<file path="config.mk">
export PLATFORM = asap7
export DESIGN_NAME = mem_access_ctrl
export DESIGN_NICKNAME = d
export VERILOG_FILES = /design/src/rtl/mem_access_ctrl.sv
export SDC_FILE = /design/constraint.sdc
export NUM_CORES = 1
export LEC_CHECK = 0
export BUFFER_PORTS_ARGS = -buffer_cell BUFx2_ASAP7_75t_R
export CAP_MARGIN = 5
export CORE_ASPECT_RATIO = 0.7
export CORE_UTILIZATION = 51
export CORNER = BC
export CTS_CLUSTER_DIAMETER = 8
export DETAILED_ROUTE_END_ITERATION = 10
export GPL_ROUTABILITY_DRIVEN = 0
export MAX_ROUTING_LAYER = M5
export PLACE_DENSITY = 0.83
export SETUP_SLACK_MARGIN = 30.0
export SYNTH_ARGS = -nofsm -noshare
export SYNTH_HDL_FRONTEND = slang
export SYNTH_SLANG_ARGS = --single-unit
</file>
<file path="constraint.sdc">
# times in ps, capacitances in fF
create_clock -name clk_i -period 260 [get_ports clk_i]
set_input_delay 13 -clock clk_i [delete_from_list [all_inputs] [get_ports clk_i]]
set_output_delay 13 -clock clk_i [all_outputs]
set_load 0.5 [all_outputs]
</file>
<file path="src/rtl/mem_access_ctrl.sv">
// MEM-stage data-memory access sequencer: issues one load/store on a req/gnt + rvalid bus,
// stalls the pipeline while it is outstanding and reports completion or a one-cycle fault.
module mem_access_ctrl #(
    parameter int TIMEOUT_CYCLES = 255,
    parameter int CNT_W          = 8
) (
    input  logic        clk_i,
    input  logic        rst_i,
    input  logic        req_valid_i,
    input  logic        req_we_i,
    input  logic [31:0] req_addr_i,
    input  logic [31:0] req_wdata_i,
    input  logic [3:0]  req_strb_i,
    input  logic        misaligned_i,
    input  logic        flush_i,
    output logic        stall_o,
    output logic        done_o,
    output logic [31:0] rdata_o,
    output logic        fault_o,
    output logic [1:0]  fault_code_o,
    output logic        bus_req_o,
    output logic        bus_we_o,
    output logic [31:0] bus_addr_o,
    output logic [31:0] bus_wdata_o,
    output logic [3:0]  bus_strb_o,
    input  logic        bus_gnt_i,
    input  logic        bus_rvalid_i,
    input  logic [31:0] bus_rdata_i,
    input  logic        bus_err_i
);

    typedef enum logic [2:0] {S_IDLE, S_REQ, S_WAIT, S_RESP, S_DRAIN} state_t;
    typedef enum logic [1:0] {FC_NONE, FC_MISALIGN, FC_TIMEOUT, FC_BUSERR} fault_code_t;

    localparam bit               TO_EN   = (TIMEOUT_CYCLES != 0);
    localparam logic [CNT_W-1:0] TO_LAST = CNT_W'(TIMEOUT_CYCLES - 1);

    state_t           state, state_n;
    fault_code_t      code_n;
    logic [CNT_W-1:0] cnt;
    logic             bus_req_n, done_n, accept, capture, cnt_clr, timeout_hit;

    assign timeout_hit = TO_EN && (cnt == TO_LAST);

    // NOTE: every registered signal uses non-blocking assignments so all flops update together.
    always_ff @(posedge clk_i or posedge rst_i) begin
        if (rst_i) state <= S_IDLE;
        else       state <= state_n;
    end

    // NOTE: defaults first so no path through the case leaves a variable unassigned (no latches).
    always_comb begin
        state_n   = state;
        code_n    = FC_NONE;
        bus_req_n = 1'b0;
        done_n    = 1'b0;
        accept    = 1'b0;
        capture   = 1'b0;
        cnt_clr   = 1'b0;
        unique case (state)
            S_IDLE: begin
                if (req_valid_i && !flush_i) begin
                    accept = 1'b1;
                    if (misaligned_i) begin
                        state_n = S_RESP;
                        done_n  = 1'b1;
                        code_n  = FC_MISALIGN;
                    end else begin
                        state_n   = S_REQ;
                        bus_req_n = 1'b1;
                    end
                end
            end
            S_REQ: begin
                if (bus_gnt_i) begin
                    cnt_clr = 1'b1;
                    state_n = flush_i ? S_DRAIN : S_WAIT;
                end else if (flush_i) begin
                    state_n = S_IDLE;
                end else begin
                    bus_req_n = 1'b1;
                end
            end
            S_WAIT: begin
                // A response in the timeout cycle still completes the access normally.
                if (bus_rvalid_i) begin
                    capture = 1'b1;
                    state_n = S_RESP;
                    done_n  = 1'b1;
                    code_n  = bus_err_i ? FC_BUSERR : FC_NONE;
                end else if (flush_i) begin
                    state_n = S_DRAIN;
                end else if (timeout_hit) begin
                    state_n = S_RESP;
                    done_n  = 1'b1;
                    code_n  = FC_TIMEOUT;
                end
            end
            S_RESP:  state_n = S_IDLE;
            S_DRAIN: if (bus_rvalid_i) state_n = S_IDLE;
            default: state_n = S_IDLE;
        endcase
    end

    always_ff @(posedge clk_i or posedge rst_i) begin
        if (rst_i)        cnt <= '0;
        else if (cnt_clr) cnt <= '0;
        else if (state == S_WAIT) cnt <= cnt + CNT_W'(1);
    end

    always_ff @(posedge clk_i or posedge rst_i) begin
        if (rst_i) begin
            bus_req_o    <= 1'b0;
            done_o       <= 1'b0;
            fault_o      <= 1'b0;
            fault_code_o <= 2'b00;
            rdata_o      <= '0;
            bus_we_o     <= 1'b0;
            bus_addr_o   <= '0;
            bus_wdata_o  <= '0;
            bus_strb_o   <= '0;
        end else begin
            bus_req_o    <= bus_req_n;
            done_o       <= done_n;
            fault_o      <= (code_n != FC_NONE);
            fault_code_o <= code_n;
            if (capture) rdata_o <= bus_rdata_i;
            // Bus fields are taken once at accept and stay put until the next accept.
            if (accept) begin
                bus_we_o    <= req_we_i;
                bus_addr_o  <= {req_addr_i[31:2], 2'b00};
                bus_wdata_o <= req_wdata_i;
                bus_strb_o  <= req_strb_i;
            end
        end
    end

    assign stall_o = ((state == S_IDLE) && req_valid_i && !flush_i) ||
                     (state == S_REQ) || (state == S_WAIT) || (state == S_DRAIN);

endmodule

</file>
* After elaboration in Yosys (flattened, before gate mapping)
Index checks and enable logic that the tools add are counted.
Widths: inputs -> output; s select.
** Word-level totals
- Flip-flop bits (word level) :: 115
- Bits of input ports :: 109
- Word-level logic and storage cells :: 67
** Cells by class
- Add/subtract/negate cells :: 1
- Equal/unequal tests :: 8
- Multiplexer cells :: 36
- Reduce and logical (&&, ||, !) cells :: 11
** Operator list (count)
- $mux 3 :: 8
- $mux 1 :: 17
- $mux 8 :: 2
- $pmux 3 s4 :: 1
- $mux 2 :: 5
- $add 8x1->8 const B :: 1
- $eq 8x8->1 const B :: 1
- $ne 2x2->1 const B :: 2
- $ne 4x4->1 const B :: 1
- $pmux 1 s2 :: 2
- $pmux 2 s2 :: 1
- $reduce_and 4->1 :: 1
- $reduce_bool 2->1 :: 2
- $eq 3x1->1 const B :: 1
- $eq 3x2->1 const B :: 1
- $eq 3x3->1 const B :: 1
- $logic_and 1x1->1 :: 3
- $logic_not 3->1 :: 1
- $logic_or 1x1->1 :: 3
- $ne 3x3->1 const B :: 1
- $logic_not 1->1 :: 1

* Depth between registers and ports, before layout
Gate-level depths: netlist of run 1.
- Depth after elaboration :: 6
- Gate-level depth with buffers :: 7
- Gate-level depth less buffers :: 4

* Worst setup path before layout of run 1
Ideal clock, no wire load.
- Path type :: flip-flop to flip-flop
- Start point :: register state[2]
- End point :: register bus_addr_o[10]
- Setup time :: 14.7 ps
- Arrival :: 167.0 ps
- Path slack :: 78.4 ps
- Cell stages (with the launch flop) :: 7
- Path buffers :: 2
- Clock period less this slack :: 181.6 ps
- Cell sequence :: DFFASRHQNx1 -> NAND2x2 -> OR4x1 -> BUFx6f -> BUFx6f -> OR2x2 -> OA21x2
** On the way
- Longest elaborated chain between the ends :: 2
** RTL lines
- from (decl) :: RTL line 38 : state_t state, state_n;
- from (signal assigned) :: RTL line 48 : else state <= state_n;
- $logic_not 3->1 :: RTL line 60 : unique case (state)
- $mux 1 :: RTL line 60
- to (signal assigned) :: RTL line 131 : bus_addr_o <= {req_addr_i[31:2], 2'b00};
- to (decl) :: RTL line 23 : output logic [31:0] bus_addr_o,
Every way passes these cells.
A chain may end at the register's enable or synchronous reset.

* Worst setup path in the final report of run 1
- Start point :: register state[0]
- End point :: register rdata_o[31]
** On the way
- Longest elaborated chain between the ends :: 2
** RTL lines
- $eq 3x2->1 :: RTL line 60
- $mux 1 :: RTL line 60
- to (signal assigned) :: RTL line 127 : if (capture) rdata_o <= bus_rdata_i;
- to (decl) :: RTL line 18 : output logic [31:0] rdata_o,
Every way passes these cells.

==> impl_metrics.yaml, run 1 <==
outcome:
  status: "finished, final reports clean"
finish:
  n_antenna_cell: 0
  nets: 1278
  syn_to_final_growth_pct: 65.8
  utilization: 0.872
  fillers: 461
  final_common_cell: "BUFx2"
  final_cell_mix: "BUFx2, DFFASRHQNx1, TIEHIx1, INVx1, OA21x2"
  layout-drive-gt1-share: 0.644
routing:
  via_count: 7696
  wl_m3_um: 1330
  wl_m2_um: 761
  final_antenna_net_count: 0
  routed_wl_um: 2570
  first_iter_violations: 147
  viasPerCell: 6.13
  dr.pass1.iters: 4
  drc_errors: 0
  routedWlPerCell_um: 2.05
  wl_m4_um: 359
timing:
  worst_pin_slew_ps: 134
  maxSlewHeadroom: 0.580
  setup_viol: 0
  rsz0062_at_grt: "false"
  tns_ps: 0
  fmax_ghz: 4.27
  slew_viol_final: 0
  min_period_ps: 234
  fin_worst_skew_ps: 3.79
  fin_crit_sh: 0.901
  hold_viol: 0
floorplan:
  initial_utilization: 0.526
  pin_count: 216
  die-area_um2: 204
  die_h_um: 12.3
  core_area_um2: 146
  std_cell_rows: 37
  fp.dieW_um: 16.6
clock_tree:
  cts_tree: "done"
  clock_sinks: 115
  cts_max_level: 4
  clk_latency_ps: 62
  cts_made_buffers: 17
  path_clk_slew_ps: 10
  root_buffer: "BUFx4"
  cts_max_path_buffers: 2
critical_path:
  crit_chain: "BUFx3 -> NAND2x2 -> OR3x2 -> BUFx10 -> NAND2x1 -> OA21x2 -> BUFx2"
  cp_data_required_time_ps: 306
  end_kind: "flip-flop"
  critical_path.max_fanout: 45
  critical_path_class: "flip-flop to flip-flop"
  crit_arrival_ps: 281
  worst_setup_path_start_kind: "flip-flop"
  cp_slowest_cell: "DFFASRHQNx1"
  slowest_delay_ps: 55
pwr:
  vdd_ir_drop_max_mv: 10.2
  p_leak_nw: 71.4
  power_density_nw_per_um2: 29100
  finalPower_mw: 3.70
run:
  max_cap_violations: 0
global_routing:
  grt_pass1_wl_um: 3300
  grt_overflow_total: 0
  grt_pass1_vias: 6671
  track_usage: 0.166
  grt_max_degree: 48
yosys:
  synth_seq_cells: 115
  syn_area_per_cell_um2: 0.148
  yosys_most_used_dff: "DFFASRHQNx1"
  netlist_area_um2: 76.6
  syn_inst: 518
  async_flop_share: 1.00
  yosys_warnings: 1
  yosysSeqAreaShare: 0.569
  synthDistinctLibCells: 28
placement:
  portBuffers: 211
  hpwlAfterDp_um: 1290
hold_path:
  min_path_type: "input pin to flip-flop"
## worst max-delay path, delay by kind of cell, from the launching register on
kind | cells | cell delay [ps]
buffers and inverters | 3 | 58
flip-flops | 1 | 55
AND/OR/NAND/NOR | 3 | 63
AO/OA/AOI/OAI | 1 | 18
## layout make-up
| type | instances | area [um2] | share of cell area |
|---|---|---|---|
| clock buffer | 25 | 4.80 | 0.0378 |
| clock inverter | 6 | 0.481 | 0.00379 |
| inverter | 114 | 5.00 | 0.0394 |
| multi-input combinational | 258 | 25.5 | 0.201 |
| sequential | 115 | 43.6 | 0.343 |
| tap | 74 | 2.16 | 0.0170 |
| tie | 117 | 5.12 | 0.0403 |
| timing repair buffer | 546 | 40.4 | 0.318 |
## cells by family (layout without fill, tap and decap cells)
family                 Yosys count  in the layout  share of synthesized area
AO/OA/AOI/OAI                  116            116                      0.161
XOR/XNOR                         2              2                    0.00419
buffers and inverters          143            691                     0.0978
flip-flops                     115            115                      0.569
other                            2            117                    0.00114
AND/OR/NAND/NOR                140            140                      0.166
## synth_stat cells (3+ instances only)
cell type,instances,area [um2]
OR3x1,5,0.437
OR2x2,71,6.21
AND3x1,7,0.612
OR4x1,6,0.612
INVx1,114,4.99
OA21x2,99,10.1
BUFx6f,4,0.583
BUFx3,7,0.612
AO21x1,3,0.262
BUFx2,18,1.31
AND2x2,4,0.350
OR5x1,4,0.467
DFFASRHQNx1,115,43.6
NAND2x1,38,3.32
OAI21x1,6,0.700
## worst paths after layout
check / start / end / slack, ps / depth (start not counted)
hold reg to reg: bus_addr_o[10]$_DFFE_PP0P_ / bus_addr_o[10]$_DFFE_PP0P_ / 50 / 2
setup / recovery: state[0]$_DFFE_PP0P_ / rdata_o[31]$_DFFE_PP0P_ / 26 / 7
setup reg to reg: state[0]$_DFFE_PP0P_ / rdata_o[31]$_DFFE_PP0P_ / 26 / 7
hold / removal: req_addr_i[13] / bus_addr_o[13]$_DFFE_PP0P_ / 2 / 5
max in group asynchronous: rst_i / fault_code_o[0]$_DFF_PP0_ / 173 / 5
min in group asynchronous: rst_i / bus_addr_o[6]$_DFFE_PP0P_ / 6 / 4
## per-stage QoR
step / std cells / setup slack (ps) / cell area, um2 / hold WS, ps
CTS: 1124 / 40.0 / 117 / -23.8
global route: 1255 / 29.5 / 127 / -0.677
detailed placement: 900 / 55.5 / 97.9 / 24.1
global placement: 900 / 62.2 / 97.9 / 24.3
floorplan: 633 / 34.2 / 81.6 / 8.30
finish: 1255 / 25.6 / 127 / 1.99
## per-layer routing
metal / global-route usage / up-vias / part of all wire
M7: - / - / 0
M6: - / 0 / 0
M5: 0.0441 / 0 / 0.049
M4: 0.0653 / 149 / 0.14
M3: 0.258 / 789 / 0.52
M2: 0.261 / 3986 / 0.30
M1: - / 2772 / -
## flip-flops by register name (all words and copies together) (netlist names)
signal and flops:
bus_wdata_o 32, rdata_o 32, bus_addr_o 30, cnt 8, bus_strb_o 4, state 3, fault_code_o 2, bus_req_o 1
bus_we_o 1, done_o 1, fault_o 1
## what timing repair did
item,in CTS,in global routing
hold endpoints to repair,144,87
hold buffers,189,130
pin swaps,0,0
setup buffers,4,1
cloned,0,0
gates resized for setup,0,2
endpoints found under the setup margin,1,5
## report_power, final
part	internal (mW)	leakage [nW]	switching [mW]
Combinational	0.939	52.7	0.665
Sequential	1.11	13.9	0.165
Clock	0.522	4.85	0.297
Total	2.58	71.4	1.13
Power figures use the tool's default switching activity.
==> inputs of run 2 (changes only) <==
--- a/config.mk
+++ b/config.mk
@@ -7,7 +7,7 @@
 export LEC_CHECK = 0
 export BUFFER_PORTS_ARGS = -buffer_cell BUFx2_ASAP7_75t_R
 export CAP_MARGIN = 5
-export CORE_ASPECT_RATIO = 0.7
+export CORE_ASPECT_RATIO = 0.9
 export CORE_UTILIZATION = 51
 export CORNER = BC
 export CTS_CLUSTER_DIAMETER = 8
==> run 2 against run 1 <==
  * Maximum frequency is 3.1% higher
  * Via count is 2.0% lower
  * Clock skew is 1.3 ps higher
  * Design area is 0.52% higher
  * Final cell count is 1.4% higher
  * Non-clock buffer count is 6 higher
  * First-iteration DRC count is 8.2% lower
  * Hold slack better by 0.41 ps
  * Utilization is 0.40 points higher
==> impl_metrics.yaml, run 2 (same netlist as run 1, synthesis figures left out) <==
global_routing:
  grt_pass1_wl_um: 3260
  grt_max_degree: 44
  grt_overflow_total: 0
  track_usage: 0.165
  grt_pass1_vias: 6700
floorplan:
  core_area_um2: 146
  fp.dieW_um: 14.9
  die_h_um: 13.6
  std_cell_rows: 42
  pin_count: 216
  initial_utilization: 0.526
  die-area_um2: 203
critical_path:
  end_kind: "flip-flop"
  crit_arrival_ps: 273
  critical_path.max_fanout: 19
  cp_data_required_time_ps: 306
  critPathMostFrequentCell: "BUFx6f"
  slowest_delay_ps: 51
  critical_path_class: "flip-flop to flip-flop"
  crit_family: "simple AND/OR/NAND/NOR gates"
  crit_start: "state[2]$_DFFE_PP0P_"
  r2r_start: "state[2]$_DFFE_PP0P_"
  crit_chain: "BUFx6f -> NAND2x2 -> OR3x2 -> BUFx6f -> NAND2x1 -> OA21x2 -> BUFx2"
  cp_slowest_cell: "DFFASRHQNx1"
  worst_setup_path_start_kind: "flip-flop"
  path_buf_inv: 3
hold_path:
  min_path_type: "input pin to flip-flop"
  min-delay-start: "req_addr_i[28]"
routing:
  routed_wl_um: 2470
  viasPerCell: 5.93
  dr.pass1.iters: 3
  routedWlPerCell_um: 1.94
  drc_errors: 0
  final_antenna_net_count: 0
  via_count: 7545
  first_iter_violations: 135
clock_tree:
  cts_made_buffers: 17
  cts_max_path_buffers: 2
  cts_tree: "done"
  clk_latency_ps: 61
  cts_max_level: 4
  path_clk_slew_ps: 11
  root_buffer: "BUFx4"
  clock_sinks: 115
timing:
  min_period_ps: 227
  fin_worst_skew_ps: 5.08
  setup_viol: 0
  rsz0062_at_grt: "true"
  worst_pin_slew_ps: 94.0
  fin_ws_ps: 32.8
  maxSlewHeadroom: 0.706
  slew_viol_final: 0
  fmax_ghz: 4.40
  hold_viol: 0
  fin_crit_sh: 0.874
  tns_ps: 0
placement:
  place_ws_ps: 56.4
  portBuffers: 211
  dpl-instance-area_um2: 98.3
  hpwlAfterDp_um: 1280
pwr:
  vdd_ir_drop_max_mv: 12.3
  p_leak_nw: 71.9
  power_density_nw_per_um2: 28600
finish:
  reg.largest.list: "bus_wdata_o: 32 flops, rdata_o: 32 flops, bus_addr_o: 30 flops"
  fillers: 501
  final_cell_mix: "BUFx2, DFFASRHQNx1, TIEHIx1, INVx1, OA21x2"
  nets: 1284
  layout-drive-gt1-share: 0.646
  design_area_um2: 128
  final_common_cell: "BUFx2"
  syn_to_final_growth_pct: 66.7
  n_antenna_cell: 0
outcome:
  status: "finished, final reports clean"
run:
  max_cap_violations: 0
## run 2: path summary, 6_finish.rpt
check	end	slack, ps	cells past startpoint
min	bus_addr_o[28]$_DFFE_PP0P_	2	5
min in group asynchronous	rdata_o[8]$_DFFE_PP0P_	8	5
max	rdata_o[4]$_DFFE_PP0P_	33	7
min reg2reg	bus_addr_o[17]$_DFFE_PP0P_	49	2
max in group asynchronous	bus_wdata_o[28]$_DFFE_PP0P_	171	6
max reg2reg	rdata_o[4]$_DFFE_PP0P_	33	7
## run 2: layer usage
layer  wire, um  up-vias  part of all wire  GRT usage
M6            0        0                 0          -
M4          300      144              0.12     0.0440
M2          743     3923              0.30      0.262
M5          138        0             0.056     0.0540
M1            -     2785                 -          -
M3         1290      693              0.52      0.263
M7            0        -                 0          -
## run 2: metrics by stage
stage	cells	hold WS [ps]	utilization	power, mW
6_report	1272	2.40	0.876	3.66
4_1_cts	1138	-24.0	0.807	3.49
2_1_floorplan	633	8.30	-	2.13
3_5_place_dp	910	25.0	0.674	2.56
3_3_place_gp	910	25.2	0.674	2.54
5_1_grt	1272	-0.740	0.876	3.75
## run 2: area by class of cell
type | count | area (um2) | share of cell area
Sequential cell | 115 | 43.6 | 0.341
Tap cell | 84 | 2.45 | 0.0192
Multi-Input combinational cell | 258 | 25.4 | 0.199
Timing Repair Buffer | 552 | 41.2 | 0.323
Inverter | 114 | 5.00 | 0.0392
Clock buffer | 20 | 3.91 | 0.0306
Clock inverter | 12 | 0.962 | 0.00754
Tie cell | 117 | 5.12 | 0.0401
## run 2: tightest hold or removal path, delay by kind of cell
| kind | cells | cell delay, ps |
|---|---|---|
| AOI/OAI and AO/OA | 1 | 11 |
| and+or+nand+nor | 1 | 15 |
| buffers and inverters | 3 | 35 |
## run 2: timing repair
item | CTS | global route
hold endpoints to repair | 138 | 50
setup buffers | 4 | 8
setup endpoints to repair | 1 | 1
hold buffers | 192 | 126
pin swaps | 0 | 0
gates resized for setup | 3 | 2
## run 2: where the power goes
part           total [mW]  switching (mW)  leakage [nW]  internal, mW
Sequential           1.27           0.152          13.9          1.11
Clock               0.749           0.306          4.39         0.443
Combinational        1.64           0.672          53.6         0.969
Total                3.66            1.13          71.9          2.53
==> inputs of run 3 (changes only) <==
--- a/config.mk
+++ b/config.mk
@@ -14,7 +14,7 @@
 export DETAILED_ROUTE_END_ITERATION = 10
 export GPL_ROUTABILITY_DRIVEN = 0
 export MAX_ROUTING_LAYER = M5
-export PLACE_DENSITY = 0.83
+export PLACE_DENSITY = 0.82
 export SETUP_SLACK_MARGIN = 30.0
 export SYNTH_ARGS = -nofsm -noshare
 export SYNTH_HDL_FRONTEND = slang
==> run 3 against run 2 <==
  * Total power up 2.7%
  * Hold slack gained 0.53 ps
  * First-iteration DRC count rose by 42%
  * Clock skew is 2.0 ps lower
  * Design area shrank 0.13%
  * Utilization shrank 0.11 points
  * Final cell count down 0.79%
  * Sequential power about the same
  * Sequential share of layout area about the same
  * Via count grew 1.6%
  * Maximum frequency grew 0.96%
  * Global-route usage down 0.19 points
  * Critical endpoint is now bus_addr_o[10]$_DFFE_PP0P_
  * Highest routed layer unchanged
==> impl_metrics.yaml, run 3 (same netlist as run 1, synthesis figures left out) <==
hold_path:
  hold_depth: 5
  min_path_type: "input pin to flip-flop"
critical_path:
  critical_path.max_fanout: 26
  end_kind: "flip-flop"
  crit_chain: "NAND2x2 -> OR4x2 -> BUFx3 -> OR2x2 -> OA21x2 -> BUFx2"
  critical_path_class: "flip-flop to flip-flop"
  crit_cells: 6
  reg2reg_depth: 6
  worst_setup_path_start_kind: "flip-flop"
  slowest_delay_ps: 55
  cp_data_required_time_ps: 306
  path_buf_inv: 2
  crit_family: "simple AND/OR/NAND/NOR gates"
  cp_slowest_cell: "DFFASRHQNx1"
  crit_arrival_ps: 271
placement:
  portBuffers: 211
  dpl-instance-area_um2: 98.1
  hpwlAfterDp_um: 1260
  dp_cells: 909
finish:
  nets: 1274
  utilization: 0.875
  fillers: 508
  final_common_cell: "BUFx2"
  reg.largest.list: "bus_wdata_o: 32 flops, rdata_o: 32 flops, bus_addr_o: 30 flops"
  stdcell_count: 1262
  layout-drive-gt1-share: 0.643
  syn_to_final_growth_pct: 66.5
  n_antenna_cell: 0
  design_area_um2: 128
  final_cell_mix: "BUFx2, DFFASRHQNx1, TIEHIx1, INVx1, OA21x2"
pwr:
  power_density_nw_per_um2: 29500
  p_leak_nw: 69.8
  finalPower_mw: 3.76
  vdd_ir_drop_max_mv: 12.2
timing:
  fin_worst_skew_ps: 3.12
  fin_crit_sh: 0.866
  tns_ps: 0
  min_period_ps: 225
  maxSlewHeadroom: 0.604
  rsz0062_at_grt: "false"
  fmax_ghz: 4.44
  hold_viol: 0
  worst_pin_slew_ps: 127
  setup_viol: 0
  slew_viol_final: 0
global_routing:
  grt_pass1_vias: 6640
  grt_overflow_total: 0
  grt_max_degree: 65
  track_usage: 0.163
  top_usage_layer: "M3"
  grtUsagem3: 0.261
  grt_use_m2: 0.260
  use_m4: 0.0440
  grt_pass1_wl_um: 3240
floorplan:
  fp.dieW_um: 14.9
  core_area_um2: 146
  pin_count: 216
  initial_utilization: 0.526
  die-area_um2: 203
  std_cell_rows: 42
  die_h_um: 13.6
routing:
  drc_errors: 0
  final_antenna_net_count: 0
  via_count: 7669
  routedWlPerCell_um: 2.00
  viasPerCell: 6.08
  routed_wl_um: 2520
  first_iter_violations: 192
  dr.pass1.iters: 4
clock_tree:
  path_clk_slew_ps: 11
  root_buffer: "BUFx4"
  clk_latency_ps: 61
  cts_tree: "done"
  clock_sinks: 115
  cts_max_path_buffers: 2
  cts_made_buffers: 17
  cts_max_level: 4
run:
  max_cap_violations: 0
outcome:
  status: "finished, final reports clean"
==> run 3: final cells by class <==
class	instances	area [um2]	area share
Clock inverter	4	0.335	0.00263
Tie cell	117	5.12	0.0401
Tap cell	84	2.45	0.0192
Multi-Input combinational cell	258	25.4	0.200
Timing Repair Buffer	542	40.1	0.315
Clock buffer	28	5.44	0.0426
Sequential cell	115	43.6	0.342
Inverter	114	5.00	0.0392
==> run 3: worst min-delay path, cell delays in order <==
cell and delay (ps):
BUFx2 11, BUFx2 12, BUFx2 12, OR2x2 16, OA21x2 12
==> run 3: path summary, 6_finish.rpt <==
kind	endpoint	slack, ps	start
max	bus_addr_o[10]$_DFFE_PP0P_	35	state[2]$_DFFE_PP0P_
min	bus_addr_o[13]$_DFFE_PP0P_	3	req_addr_i[13]
max reg2reg	bus_addr_o[10]$_DFFE_PP0P_	35	state[2]$_DFFE_PP0P_
min reg2reg	bus_wdata_o[30]$_DFFE_PP0P_	49	bus_wdata_o[30]$_DFFE_PP0P_
max in group asynchronous	bus_wdata_o[17]$_DFFE_PP0P_	205	rst_i
min in group asynchronous	rdata_o[1]$_DFFE_PP0P_	6	rst_i
==> run 3: routing by layer <==
layer	vias to the layer above	wire length (um)
M7	-	0
M6	0	0
M2	4007	738
M5	0	128
M1	2765	-
M4	143	333
M3	754	1320
==> run 3: metrics by stage <==
step	setup slack [ps]	hold slack, ps
final	34.9	2.93
after global placement	45.6	25.2
after floorplan	34.2	8.30
after CTS	32.8	-23.3
after detailed placement	41.9	25.0
after global routing	30.8	-0.0221
==> run 3: power breakdown <==
group | leakage (nW) | switching (mW) | internal [mW]
combinational | 50.6 | 0.666 | 0.943
sequential | 13.9 | 0.158 | 1.11
clock | 5.37 | 0.288 | 0.586
total | 69.8 | 1.11 | 2.64
==> run 3: repair_timing <==
action | in CTS | in global routing
resized for setup | 2 | 4
endpoints found under the hold margin | 129 | 75
setup endpoints to repair | 1 | 40
hold buffers | 189 | 123
cloned | 0 | 0
pin swaps | 1 | 0
setup buffers | 2 | 7
